## config.mk

```make
export PLATFORM = ihp-sg13g2
export DESIGN_NAME = bpsk_symbol_rx
export DESIGN_NICKNAME = d
export VERILOG_FILES = /design/src/rtl/bpsk_symbol_rx.sv
export SDC_FILE = /design/constraint.sdc
export NUM_CORES = 1
export LEC_CHECK = 0
export ABC_AREA = 1
export BUFFER_PORTS_ARGS = -buffer_cell sg13g2_buf_2
export CAP_MARGIN = 30
export CORE_ASPECT_RATIO = 1.25
export CORE_MARGIN = 20
export CORE_UTILIZATION = 45
export CTS_CLUSTER_SIZE = 6
export DETAILED_ROUTE_END_ITERATION = 8
export HOLD_SLACK_MARGIN = 0.03
export PLACE_DENSITY = 0.77
export SLEW_MARGIN = 25
export SYNTH_ARGS = -nofsm -noshare
export SYNTH_HDL_FRONTEND = slang
export SYNTH_SLANG_ARGS = --single-unit
export TNS_END_PERCENT = 30
```

## constraint.sdc

```tcl
create_clock -name clk -period 2 [get_ports clk]
set_input_delay 0.2 -clock clk [delete_from_list [all_inputs] [get_ports clk]]
set_output_delay 0.2 -clock clk [all_outputs]
set_load 0.005 [all_outputs]
```

## src/rtl/bpsk_symbol_rx.sv

```systemverilog
`default_nettype none
// ============================================================================
// Module      : bpsk_symbol_rx
// Description : BPSK integrate-and-dump receiver. Finds the sync word, then
//               presents one codeword per frame on a valid/ready register.
//               Optional feature macro: RX_PARITY_EN (even-parity bit per frame).
// Revision    : 1.0 - initial release
// ============================================================================
module bpsk_symbol_rx #(
  parameter int                     SAMPLE_W  = 8,
  parameter int                     SPS       = 4,
  parameter int                     WORD_W    = 12,
  parameter int                     SYNC_LEN  = 8,
  parameter logic [SYNC_LEN-1:0]    SYNC_WORD = 8'hA5
) (
  input  logic                       clk,
  input  logic                       reset,
  input  logic signed [SAMPLE_W-1:0] sample_in,
  input  logic                       sample_valid,
  output logic        [WORD_W-1:0]   word_out,
  output logic                       word_valid,
  input  logic                       word_ready,
  output logic                       locked,
  output logic                       overflow,
  output logic                       parity_err
);

  localparam int CNT_W = $clog2(SPS);
  localparam int ACC_W = SAMPLE_W + CNT_W;
`ifdef RX_PARITY_EN
  localparam int FRAME_W = WORD_W + 1;
`else
  localparam int FRAME_W = WORD_W;
`endif
  localparam int BCNT_W = $clog2(FRAME_W + 1);

  localparam logic [0:0] HUNT    = 1'b0;
  localparam logic [0:0] PAYLOAD = 1'b1;

  logic        [CNT_W-1:0]    cnt_q, cnt_d;
  logic signed [ACC_W-1:0]    acc_q, acc_d;
  logic signed [ACC_W-1:0]    sum;
  logic                       bit_stb, bit_val;

  logic        [0:0]          state_q, state_d;
  logic        [SYNC_LEN-1:0] hist_q, hist_d, hist_next;
  logic        [FRAME_W-1:0]  shreg_q, shreg_d, frame_next;
  logic        [BCNT_W-1:0]   bcnt_q, bcnt_d;
  logic                       complete;
  logic                       par_calc;

  logic        [WORD_W-1:0]   word_q, word_d;
  logic                       valid_q, valid_d;
  logic                       ovf_q, ovf_d;
  logic                       par_q, par_d;

  // Sum includes the current sample so the decision is made on its own edge.
  assign sum        = acc_q + {{CNT_W{sample_in[SAMPLE_W-1]}}, sample_in};
  assign bit_stb    = sample_valid && (cnt_q == CNT_W'(SPS - 1));
  assign bit_val    = ~sum[ACC_W-1];
  assign hist_next  = {hist_q[SYNC_LEN-2:0], bit_val};
  assign frame_next = {shreg_q[FRAME_W-2:0], bit_val};

`ifdef RX_PARITY_EN
  assign par_calc = ^frame_next;
`else
  assign par_calc = 1'b0;
`endif

  always_comb begin
    cnt_d = cnt_q;
    acc_d = acc_q;
    if (sample_valid) begin
      if (bit_stb) begin
        cnt_d = '0;
        acc_d = '0;
      end else begin
        cnt_d = cnt_q + CNT_W'(1);
        acc_d = sum;
      end
    end
  end

  always_comb begin
    state_d  = state_q;
    hist_d   = hist_q;
    shreg_d  = shreg_q;
    bcnt_d   = bcnt_q;
    complete = 1'b0;
    if (bit_stb) begin
      case (state_q)
        HUNT: begin
          if (hist_next == SYNC_WORD) begin
            state_d = PAYLOAD;
            hist_d  = '0;
            bcnt_d  = '0;
          end else begin
            hist_d = hist_next;
          end
        end
        default: begin
          shreg_d = frame_next;
          bcnt_d  = bcnt_q + BCNT_W'(1);
          if (bcnt_q == BCNT_W'(FRAME_W - 1)) begin
            complete = 1'b1;
            state_d  = HUNT;
          end
        end
      endcase
    end
  end

  // A completed word may only replace word_out if the slot is free or
  // being drained in this very cycle; otherwise it is dropped.
  always_comb begin
    word_d  = word_q;
    valid_d = valid_q;
    ovf_d   = ovf_q;
    par_d   = par_q;
    if (complete && (!valid_q || word_ready)) begin
      word_d  = frame_next[FRAME_W-1 -: WORD_W];
      valid_d = 1'b1;
      par_d   = par_calc;
    end else begin
      if (complete) begin
        ovf_d = 1'b1;
      end
      if (valid_q && word_ready) begin
        valid_d = 1'b0;
      end
    end
  end

  always_ff @(posedge clk) begin
    if (!reset) begin
      cnt_q   <= '0;
      acc_q   <= '0;
      state_q <= HUNT;
      hist_q  <= '0;
      shreg_q <= '0;
      bcnt_q  <= '0;
      word_q  <= '0;
      valid_q <= 1'b0;
      ovf_q   <= 1'b0;
      par_q   <= 1'b0;
    end else begin
      cnt_q   <= cnt_d;
      acc_q   <= acc_d;
      state_q <= state_d;
      hist_q  <= hist_d;
      shreg_q <= shreg_d;
      bcnt_q  <= bcnt_d;
      word_q  <= word_d;
      valid_q <= valid_d;
      ovf_q   <= ovf_d;
      par_q   <= par_d;
    end
  end

  assign word_out   = word_q;
  assign word_valid = valid_q;
  assign locked     = (state_q == PAYLOAD);
  assign overflow   = ovf_q;
  assign parity_err = par_q;

endmodule
`default_nettype wire

```

==> summary.md, run 1 <==
| Metric | Value |
|---|---|
| Synthesized area | 4270 sq um |
| Vias in the first global route | 1,884 |
| Core region area | 9200 sq um |
| Width of the die | 127 microns |
| Max-slew violations | 0 |
| Drt drc | 0 |
| CP max-delay cell | dfrbpq_1 |
| Max-fanout violation count | 0 |
| Top delay family on crit path | simple AND/OR/NAND/NOR gates |
| Sequential cell area | 2400 sq um |
| Post_cts resized | 0 |
| First drt pass iteration count | 4 |
| Worst slew pin tran | 0.314 ns |
| DIE HEIGHT | 149 microns |
| Startpoint types | flip-flop |
| Max-cap violations | 0 |
| TNS Setup | 0 ns |
| Slowest stage delay, CP | 0.21 ns |
| Area taken by multi-input logic gates | 1630 sq um |
| Avg Inst Size Synth | 16.1 sq um |
| Most used cell, CP | nand2_2 |
| Largest net degree at the start of global routing | 9 |
| Outcome | finished, final reports clean |
| Std-Cell Rows | 28 |
| Min Hold Slack | 0.174 ns |
| Hold-fix buffers, CTS | 0 |
| Share of the synthesized area in the top cell type | 0.562 |
| Clk Latency, worst-skew pair | 0.23 ns |
| Period utilization | 0.830 |
| Antenna viol nets, final | 0 |
| Antenna violations before repair | 0 |
| DR vias/cell | 5.12 |
| Post-Synthesis Cells | 265 |
| I/O Buffers | 26 |
| TritonCTS clock tree | done |
| Post-CTS Repair Setup Buffers | 0 |
| #FFs+latches synth | 49 |
| Vias | 1,850 |
| Max Buffers Root-to-Sink | 2 |
| Worst EP arrival | 1.78 ns |
| Final net count | 368 |
| Final hold viol count | 0 |
| Detail Placement HPWL | 5330 microns |
| Area Growth Syn to Fin | 18.6% |
| Root Buffer | buf_4 |
| Routability cong. | 0.483 |
| Tapcell count | 0 |
| Synth area leader | dfrbpq_1 |
| Ys flop type | dfrbpq_1 |
| Grt ovf | 0 |
| # diodes | 0 |
| Synth cell types | 22 |
| H-Tree Depth | 3 |
| First-pass GRT wire length | 10,900 microns |
| Static Leak | 0.276 uW |
| Ports | 28 |
| Starting Density | 0.464 |
| DR WL/cell | 18.5 microns |
| Num CTS Buffers | 9 |
| PD cells | 371 nW/um^2 |
| Largest cells by area after synthesis | dfrbpq_1 (56%), a21oi_1 (10%), o21ai_1 (8.7%) |
| Syn. warnings | 1 |
| Skew final | 0.00628 ns |
| Die area | 18,900 sq um |
| CTS Sinks | 49 |
| Share of cells above drive strength 1 | 0.139 |
| Maximum VDD drop | 0.00492 V |
| Total Routing Usage GR | 0.0515 |
| Rel. slew slack | 0.875 |
| Clock-pin slew on the worst setup and hold paths | 0.05 ns |
| Initial DRC count | 136 |
| CP bufs+invs | 0 |
| Final setup violating endpoints | 0 |
| CP Cell Sequence | nand2_2 -> o21ai_1 -> nand2_2 -> nand2_2 -> nand2_2 -> nand2_2 -> nand2_2 -> nand2_2 -> nand2_2 -> nand2_2 -> nand2_2 -> nand2_2 -> nand3_1 -> nand2_1 -> nand2_2 -> nand2_2 -> nand3_1 -> nand3_1 -> a21oi_1 |
| Fill cells | 532 |
| Type of the worst setup path | reg -> reg |
| Routed wire length | 6660 microns |
| RSZ-0062 raised after global routing | no |
| Register area share after synthesis | 0.562 |
| Worst hold path class | in -> reg |
| Post-layout minimum cycle time | 1.66 ns |
| Worst-path fanout max | 5 |
| WP data required | 2.12 ns |
| Post-layout util | 0.551 |
| Nature of the critical path endpoint | flip-flop |
| FMAX | 602 MHz |
-- Yosys cell counts (all sizes together), types with 2 or more instances --
library cell   n
a21o           2
a21oi         47
and2           7
buf           11
dfrbpq        49
inv           26
nand2         43
nand3          8
nand3b         2
nor2           9
nor2b          4
o21ai         41
xor2           9
-- per-layer routing --
layer   vias up  wire length [microns]  track usage
Metal1     1052                      -            -
Metal2      774                   3780        0.138
Metal3       24                   2740       0.0759
Metal4        0                    139            0
Metal5        -                      0            0
-- cells by family after synthesis --
logic type,Yosys count,share of synthesized area
buffers and inverters,37,0.0518
AND/OR/NAND/NOR,77,0.157
XOR/XNOR,9,0.0306
flip-flops,49,0.562
AO/OA/AOI/OAI,91,0.195
other,2,0.00340
-- through the flow --
| step | area (sq um) | worst slack, ns | power [uW] | instances |
|---|---|---|---|---|
| 2_1_floorplan | 4620 | 0.539 | 1470 | 313 |
| 5_1_grt | 5070 | 0.166 | 1950 | 361 |
| 3_5_place_dp | 4900 | 0.273 | 1500 | 345 |
| 6_report | 5070 | 0.339 | 1880 | 361 |
| 3_3_place_gp | 4900 | 0.359 | 1490 | 345 |
| 4_1_cts | 5070 | 0.342 | 1890 | 361 |
-- placed cells by master, fill, tap and decap left out, drive strengths merged, types with 2 or more instances in the layout --
master / count
buf: 52
o21ai: 41
xor2: 9
inv: 33
tiehi: 49
nor2b: 4
nand3b: 2
dfrbpq: 49
a21o: 2
nor2: 9
and2: 7
nand3: 8
nand2: 43
a21oi: 47
-- sequential cells by signal (all words and copies together), names as in the netlist --
name / count
hist_q: 7
acc_q: 10
shreg_q: 11
locked: 1
bcnt_q: 4
overflow: 1
word_out: 12
cnt_q: 2
word_valid: 1
-- where the power goes --
| group | switching (uW) | internal (uW) |
|---|---|---|
| Combinational | 75.9 | 44.3 |
| Clock | 219 | 176 |
| Sequential | 11.8 | 1350 |
| Total | 307 | 1570 |
-- path summary, 6_finish.rpt --
| path | slack (ns) | endpoint | startpoint | depth (start not counted) |
|---|---|---|---|---|
| setup / recovery | 0.34 | bcnt_q[2] | acc_q[0] | 19 |
| hold / removal | 0.17 | bcnt_q[0] | reset | 3 |
| setup reg to reg | 0.34 | bcnt_q[2] | acc_q[0] | 19 |
| hold reg to reg | 0.30 | overflow | overflow | 2 |
-- final cells by class --
cell class | count | share of cell area
clock buffers | 9 | 0.0258
repair buffers | 43 | 0.0709
tie cells | 50 | 0.0716
multi-input cells | 177 | 0.323
inverters | 26 | 0.0279
flip-flops and latches | 49 | 0.474
clock inverters | 7 | 0.00752
-- worst reg2reg max path, stage by stage, from the launching register on --
cell and delay [ns]:
dfrbpq_1 0.21, nand2_2 0.07, o21ai_1 0.15, nand2_2 0.08, nand2_2 0.05, nand2_2 0.06, nand2_2 0.05, nand2_2 0.06
nand2_2 0.04, nand2_2 0.05, nand2_2 0.05, nand2_2 0.05, nand2_2 0.05, nand3_1 0.09, nand2_1 0.07, nand2_2 0.05
nand2_2 0.05, nand3_1 0.19, nand3_1 0.08, a21oi_1 0.07
(Power assumes the default switching activity.)
==> inputs of run 2 (changes only) <==
- PLACE_DENSITY: 0.77 -> 0.79
- clock period: 2 -> 1.45 ns (I/O delays scaled with it)
==> run 2 against run 1 <==
The flow now finishes with violations (setup timing). Sequential power increased by 38%. Power increased by 39%. Combinational power increased by 59%. Critical endpoint is now bcnt_q[1].
==> summary.md, run 2 (synthesis results as in run 1) <==
| Metric | Value |
|---|---|
| CP bufs+invs | 1 |
| Most used cell, CP | nand2_2 |
| Total Routing Usage GR | 0.0529 |
| Max-fanout violation count | 0 |
| Skew final | 0.00422 ns |
| Vias | 1,978 |
| CTS Sinks | 49 |
| Final worst slack | -0.0789 ns |
| Grt ovf | 0 |
| TritonCTS clock tree | done |
| RSZ-0062 raised after global routing | yes |
| Reg2reg start | acc_q[0] |
| Metal3 wire length | 2820 microns |
| Clock-pin slew on the worst setup and hold paths | 0.05 ns |
| First-pass GRT wire length | 11,200 microns |
| I/O Buffers | 26 |
| Max Buffers Root-to-Sink | 2 |
| Final setup violating endpoints | 10 |
| Largest net degree at the start of global routing | 9 |
| Metal2 wire length | 3910 microns |
| PD cells | 492 nW/um^2 |
| Outcome | finished with violations |
| Clk Latency, worst-skew pair | 0.23 ns |
| Starting Density | 0.464 |
| Max-cap violations | 0 |
| RR Endpoint | bcnt_q[1] |
| Worst EP arrival | 1.65 ns |
| Static Leak | 0.261 uW |
| Final hold viol count | 0 |
| Min-Delay Startpoint | reset |
| Worst-path fanout max | 5 |
| Post-layout util | 0.578 |
| Std-Cell Rows | 28 |
| Width of the die | 127 microns |
| WP data required | 1.57 ns |
| Post-layout minimum cycle time | 1.53 ns |
| Routed wire length | 6850 microns |
| Worst slew pin tran | 0.279 ns |
| Period utilization | 1.05 |
| Tapcell count | 0 |
| CP Cell Sequence | nand2_2 -> o21ai_1 -> nand2_2 -> nand2_2 -> nand2_2 -> nand2_2 -> nand2_2 -> nand2_2 -> nand2_2 -> nand2_2 -> nand2_2 -> nand2_2 -> nand3_1 -> nand2_1 -> nand2_2 -> nand2_2 -> nand3_1 -> buf_4 -> nand3_1 -> a21oi_2 |
| Antenna viol nets, final | 0 |
| DIE HEIGHT | 149 microns |
| Maximum VDD drop | 0.00483 V |
| First drt pass iteration count | 4 |
| Hold-fix buffers, CTS | 0 |
| # diodes | 0 |
| Die area | 18,900 sq um |
| Reg2reg setup slack | -0.08 ns |
| Antenna violations before repair | 0 |
| Total power | 2610 uW |
| Post-place setup slack | -0.111 ns |
| FMAX | 654 MHz |
| Startpoint types | flip-flop |
| H-Tree Depth | 3 |
| Rel. slew slack | 0.889 |
| Slowest stage delay, CP | 0.20 ns |
| CP max-delay cell | dfrbpq_2 |
| Worst hold path class | in -> reg |
| Most frequent cells in the layout | tiehi (49), dfrbpq_1 (47), a21oi_1 (46) |
| Core region area | 9200 sq um |
| Worst Reg2Reg Path Length in Cells | 20 |
| Detail Placement HPWL | 5490 microns |
| Share of cells above drive strength 1 | 0.151 |
| Commonest non-fill, non-tap cell in the layout | tiehi |
| Drt drc | 0 |
| Max reg flops | 12 |
| Top Metal Used | Metal4 |
| Ports | 28 |
| DR vias/cell | 5.07 |
| Failing checks | setup timing |
| Metal4 WL | 122 microns |
| Type of the worst setup path | reg -> reg |
| Initial DRC count | 86 |
| Nature of the critical path endpoint | flip-flop |
| Worst hold stages | 3 |
| Max-slew violations | 0 |
| Area Growth Syn to Fin | 24.3% |
| Final net count | 397 |
| Top delay family on crit path | simple AND/OR/NAND/NOR gates |
| Routability cong. | 0.485 |
| Vias in the first global route | 1,961 |
| Root Buffer | buf_4 |
| Num CTS Buffers | 9 |
| Min-Delay Endpoint | word_out[11] |
| DR WL/cell | 17.6 microns |
run 2: cell types whose count changed in the layout (fill, tap and decap cells not counted), moves of 2 or more:
cell	change
buf_1	+24
dfrbpq_2	+2
buf_2	+3
buf_4	+2
dfrbpq_1	-2
run 2: worst max path at each step:
stage / startpoint / end / cells past startpoint
after floorplan: acc_q[0] / bcnt_q[3] / 19
after global placement: sample_in[0] / bcnt_q[3] / 21
after detailed placement: sample_in[0] / bcnt_q[1] / 21
after CTS: acc_q[0] / bcnt_q[1] / 19
after global routing: acc_q[0] / bcnt_q[1] / 20
final: acc_q[0] / bcnt_q[1] / 20
run 2: stage by stage:
step	hold WS, ns	TNS [ns]	std cells	area, sq um
6_report	0.124	-0.512	390	5310
5_1_grt	0.121	-2.09	390	5310
4_1_cts	0.115	-0.720	388	5280
3_5_place_dp	0.285	-0.873	370	5100
3_3_place_gp	0.282	-0.232	370	5100
2_1_floorplan	0.266	0	313	4620
run 2: final cells by class:
cell class	instances	area, sq um
Clock buffer	9	131
Clock inverter	7	38.1
Fill cell	520	3880
Inverter	26	142
Multi-Input combinational cell	177	1640
Sequential cell	49	2400
Tie cell	50	363
Timing Repair Buffer	72	590
run 2: power by group:
group          switching (uW)  internal [uW]
sequential               15.8           1860
combinational             112           79.4
clock                     298            243
run 2: timing repair:
| item | in CTS | in global routing |
|---|---|---|
| setup buffers | 3 | 3 |
| gates resized for setup | 1 | 4 |
| pin swaps | 2 | 4 |
| endpoints found under the setup margin | 12 | 13 |
run 2: worst register-to-register path: stages, from the launching register on:
cell and delay, ns:
dfrbpq_2 0.20, nand2_2 0.05, o21ai_1 0.13, nand2_2 0.08, nand2_2 0.04, nand2_2 0.05, nand2_2 0.04, nand2_2 0.05
nand2_2 0.04, nand2_2 0.05, nand2_2 0.04, nand2_2 0.05, nand2_2 0.04, nand3_1 0.09, nand2_1 0.06, nand2_2 0.05
nand2_2 0.04, nand3_1 0.08, buf_4 0.11, nand3_1 0.05, a21oi_2 0.06
run 2: per-layer routing:
layer | vias to the layer above | GRT usage
Metal1 | 1109 | -
Metal2 | 841 | 0.145
Metal3 | 28 | 0.0752
Metal4 | 0 | 0
Metal5 | - | 0
==> inputs of run 3 (changes only) <==
- SETUP_SLACK_MARGIN: not set -> 0.3
==> run 3 against run 2 <==
The run still ends with setup timing unresolved. Global-route usage up 0.24 points. Clock skew up 0.0025 ns. Clock-buffer cell count unchanged. Highest routed layer unchanged. Largest cell class unchanged.
==> summary.md, run 3 (synthesis results as in run 1) <==
| Metric | Value |
|---|---|
| Outcome | finished with violations |
| Failing checks | setup timing |
| Share of cells above drive strength 1 | 0.171 |
| Root Buffer | buf_4 |
| Max-fanout violation count | 0 |
| Hold-fix buffers, CTS | 0 |
| Tapcell count | 0 |
| Final std cell area, no fill | 5410 sq um |
| Final net count | 404 |
| Nature of the critical path endpoint | flip-flop |
| Std-Cell Rows | 28 |
| Routability cong. | 0.488 |
| Detail Placement HPWL | 5470 microns |
| Largest net degree at the start of global routing | 9 |
| Worst-path fanout max | 5 |
| Min-Delay Startpoint | reset |
| Final hold viol count | 0 |
| Max-slew violations | 0 |
| Final setup violating endpoints | 12 |
| Worst slew pin tran | 0.326 ns |
| Width of the die | 127 microns |
| DP Area | 5080 sq um |
| Worst EP arrival | 1.74 ns |
| Total Routing Usage GR | 0.0553 |
| Skew final | 0.00677 ns |
| Commonest non-fill, non-tap cell in the layout | tiehi |
| CP startpoint | acc_q[0] |
| Clk Latency, worst-skew pair | 0.24 ns |
| DR vias/cell | 5.02 |
| First-pass GRT wire length | 11,600 microns |
| Max reg flops | 12 |
| Max-cap violations | 0 |
| WP data required | 1.56 ns |
| Final cell count without fillers | 397 |
| RSZ-0062 raised after global routing | yes |
| Worst hold path class | in -> reg |
| Max Buffers Root-to-Sink | 2 |
| Die area | 18,900 sq um |
| Period utilization | 1.12 |
| Post-layout minimum cycle time | 1.63 ns |
| Vias | 1,993 |
| H-Tree Depth | 3 |
| Antenna violations before repair | 0 |
| Type of the worst setup path | reg -> reg |
| # diodes | 0 |
| Clock-pin slew on the worst setup and hold paths | 0.05 ns |
| Routed wire length | 7180 microns |
| Core region area | 9200 sq um |
| Area Growth Syn to Fin | 26.6% |
| Num CTS Buffers | 9 |
| CTS Sinks | 49 |
| PD cells | 490 nW/um^2 |
| Final worst slack | -0.178 ns |
| Maximum VDD drop | 0.00362 V |
| Drt drc | 0 |
| Rel. slew slack | 0.870 |
| Static Leak | 0.261 uW |
| Post-place setup slack | -0.121 ns |
| DIE HEIGHT | 149 microns |
| Grt ovf | 0 |
| Placed cells | 369 |
| Initial DRC count | 84 |
| Min Hold Slack | 0.112 ns |
| Most frequent cells in the layout | tiehi (49), dfrbpq_1 (47), buf_1 (45) |
| FMAX | 614 MHz |
| Reg2reg start | acc_q[0] |
| Post-layout util | 0.588 |
| Antenna viol nets, final | 0 |
| DR WL/cell | 18.1 microns |
| Ports | 28 |
| TritonCTS clock tree | done |
| I/O Buffers | 26 |
| Startpoint types | flip-flop |
| First drt pass iteration count | 4 |
| Starting Density | 0.464 |
| Vias in the first global route | 2,013 |
[run 3: area by class of cell]
class                   instances  area, sq um
clock inverters                 7         38.1
flip-flops and latches         49         2400
clock buffers                   9          131
tie cells                      50          363
multi-input cells             177         1670
inverters                      26          147
fillers                       503         3790
repair buffers                 79          655
[run 3: critical path, stage by stage (launching register included)]
cell and delay, ns:
dfrbpq_2 0.20, nand2_2 0.05, o21ai_1 0.15, nand2_2 0.10, nand2_2 0.05, nand2_2 0.05
nand2_2 0.04, nand2_2 0.05, nand2_2 0.04, nand2_2 0.06, nand2_2 0.05, nand2_2 0.05
nand2_2 0.04, nand3_1 0.09, nand3_1 0.07, nand2_2 0.08, nand3_1 0.06, buf_4 0.11
nand3_1 0.09, a21oi_2 0.08
[run 3: what timing repair did]
action / CTS / global route
pin swaps: 6 / 10
endpoints found under the setup margin: 24 / 39
gates resized for setup: 10 / 8
setup buffers: 7 / 5
[run 3: metrics by stage]
stage	TNS, ns	power [uW]
finish	-1.57	2650
global route	-3.36	2750
CTS	-0.335	2650
detailed placement	-0.608	2090
global placement	-0.433	2090
floorplan	0	2030
[run 3: final timing paths]
kind	end	slack [ns]	depth (start not counted)
setup / recovery	bcnt_q[3]	-0.18	19
hold reg to reg	hist_q[6]	0.30	2
setup reg to reg	bcnt_q[3]	-0.18	19
hold / removal	hist_q[3]	0.11	3
[run 3: routing by layer]
metal	up-vias	track usage	wire length, microns
Metal3	30	0.0816	2890
Metal1	1133	-	-
Metal5	-	0	0
Metal4	0	0.00302	152
Metal2	830	0.145	4130
[run 3: power by group]
group	switching, uW	total (uW)	internal (uW)
sequential	16.4	1880	1860
clock	302	546	243
combinational	128	221	92.8
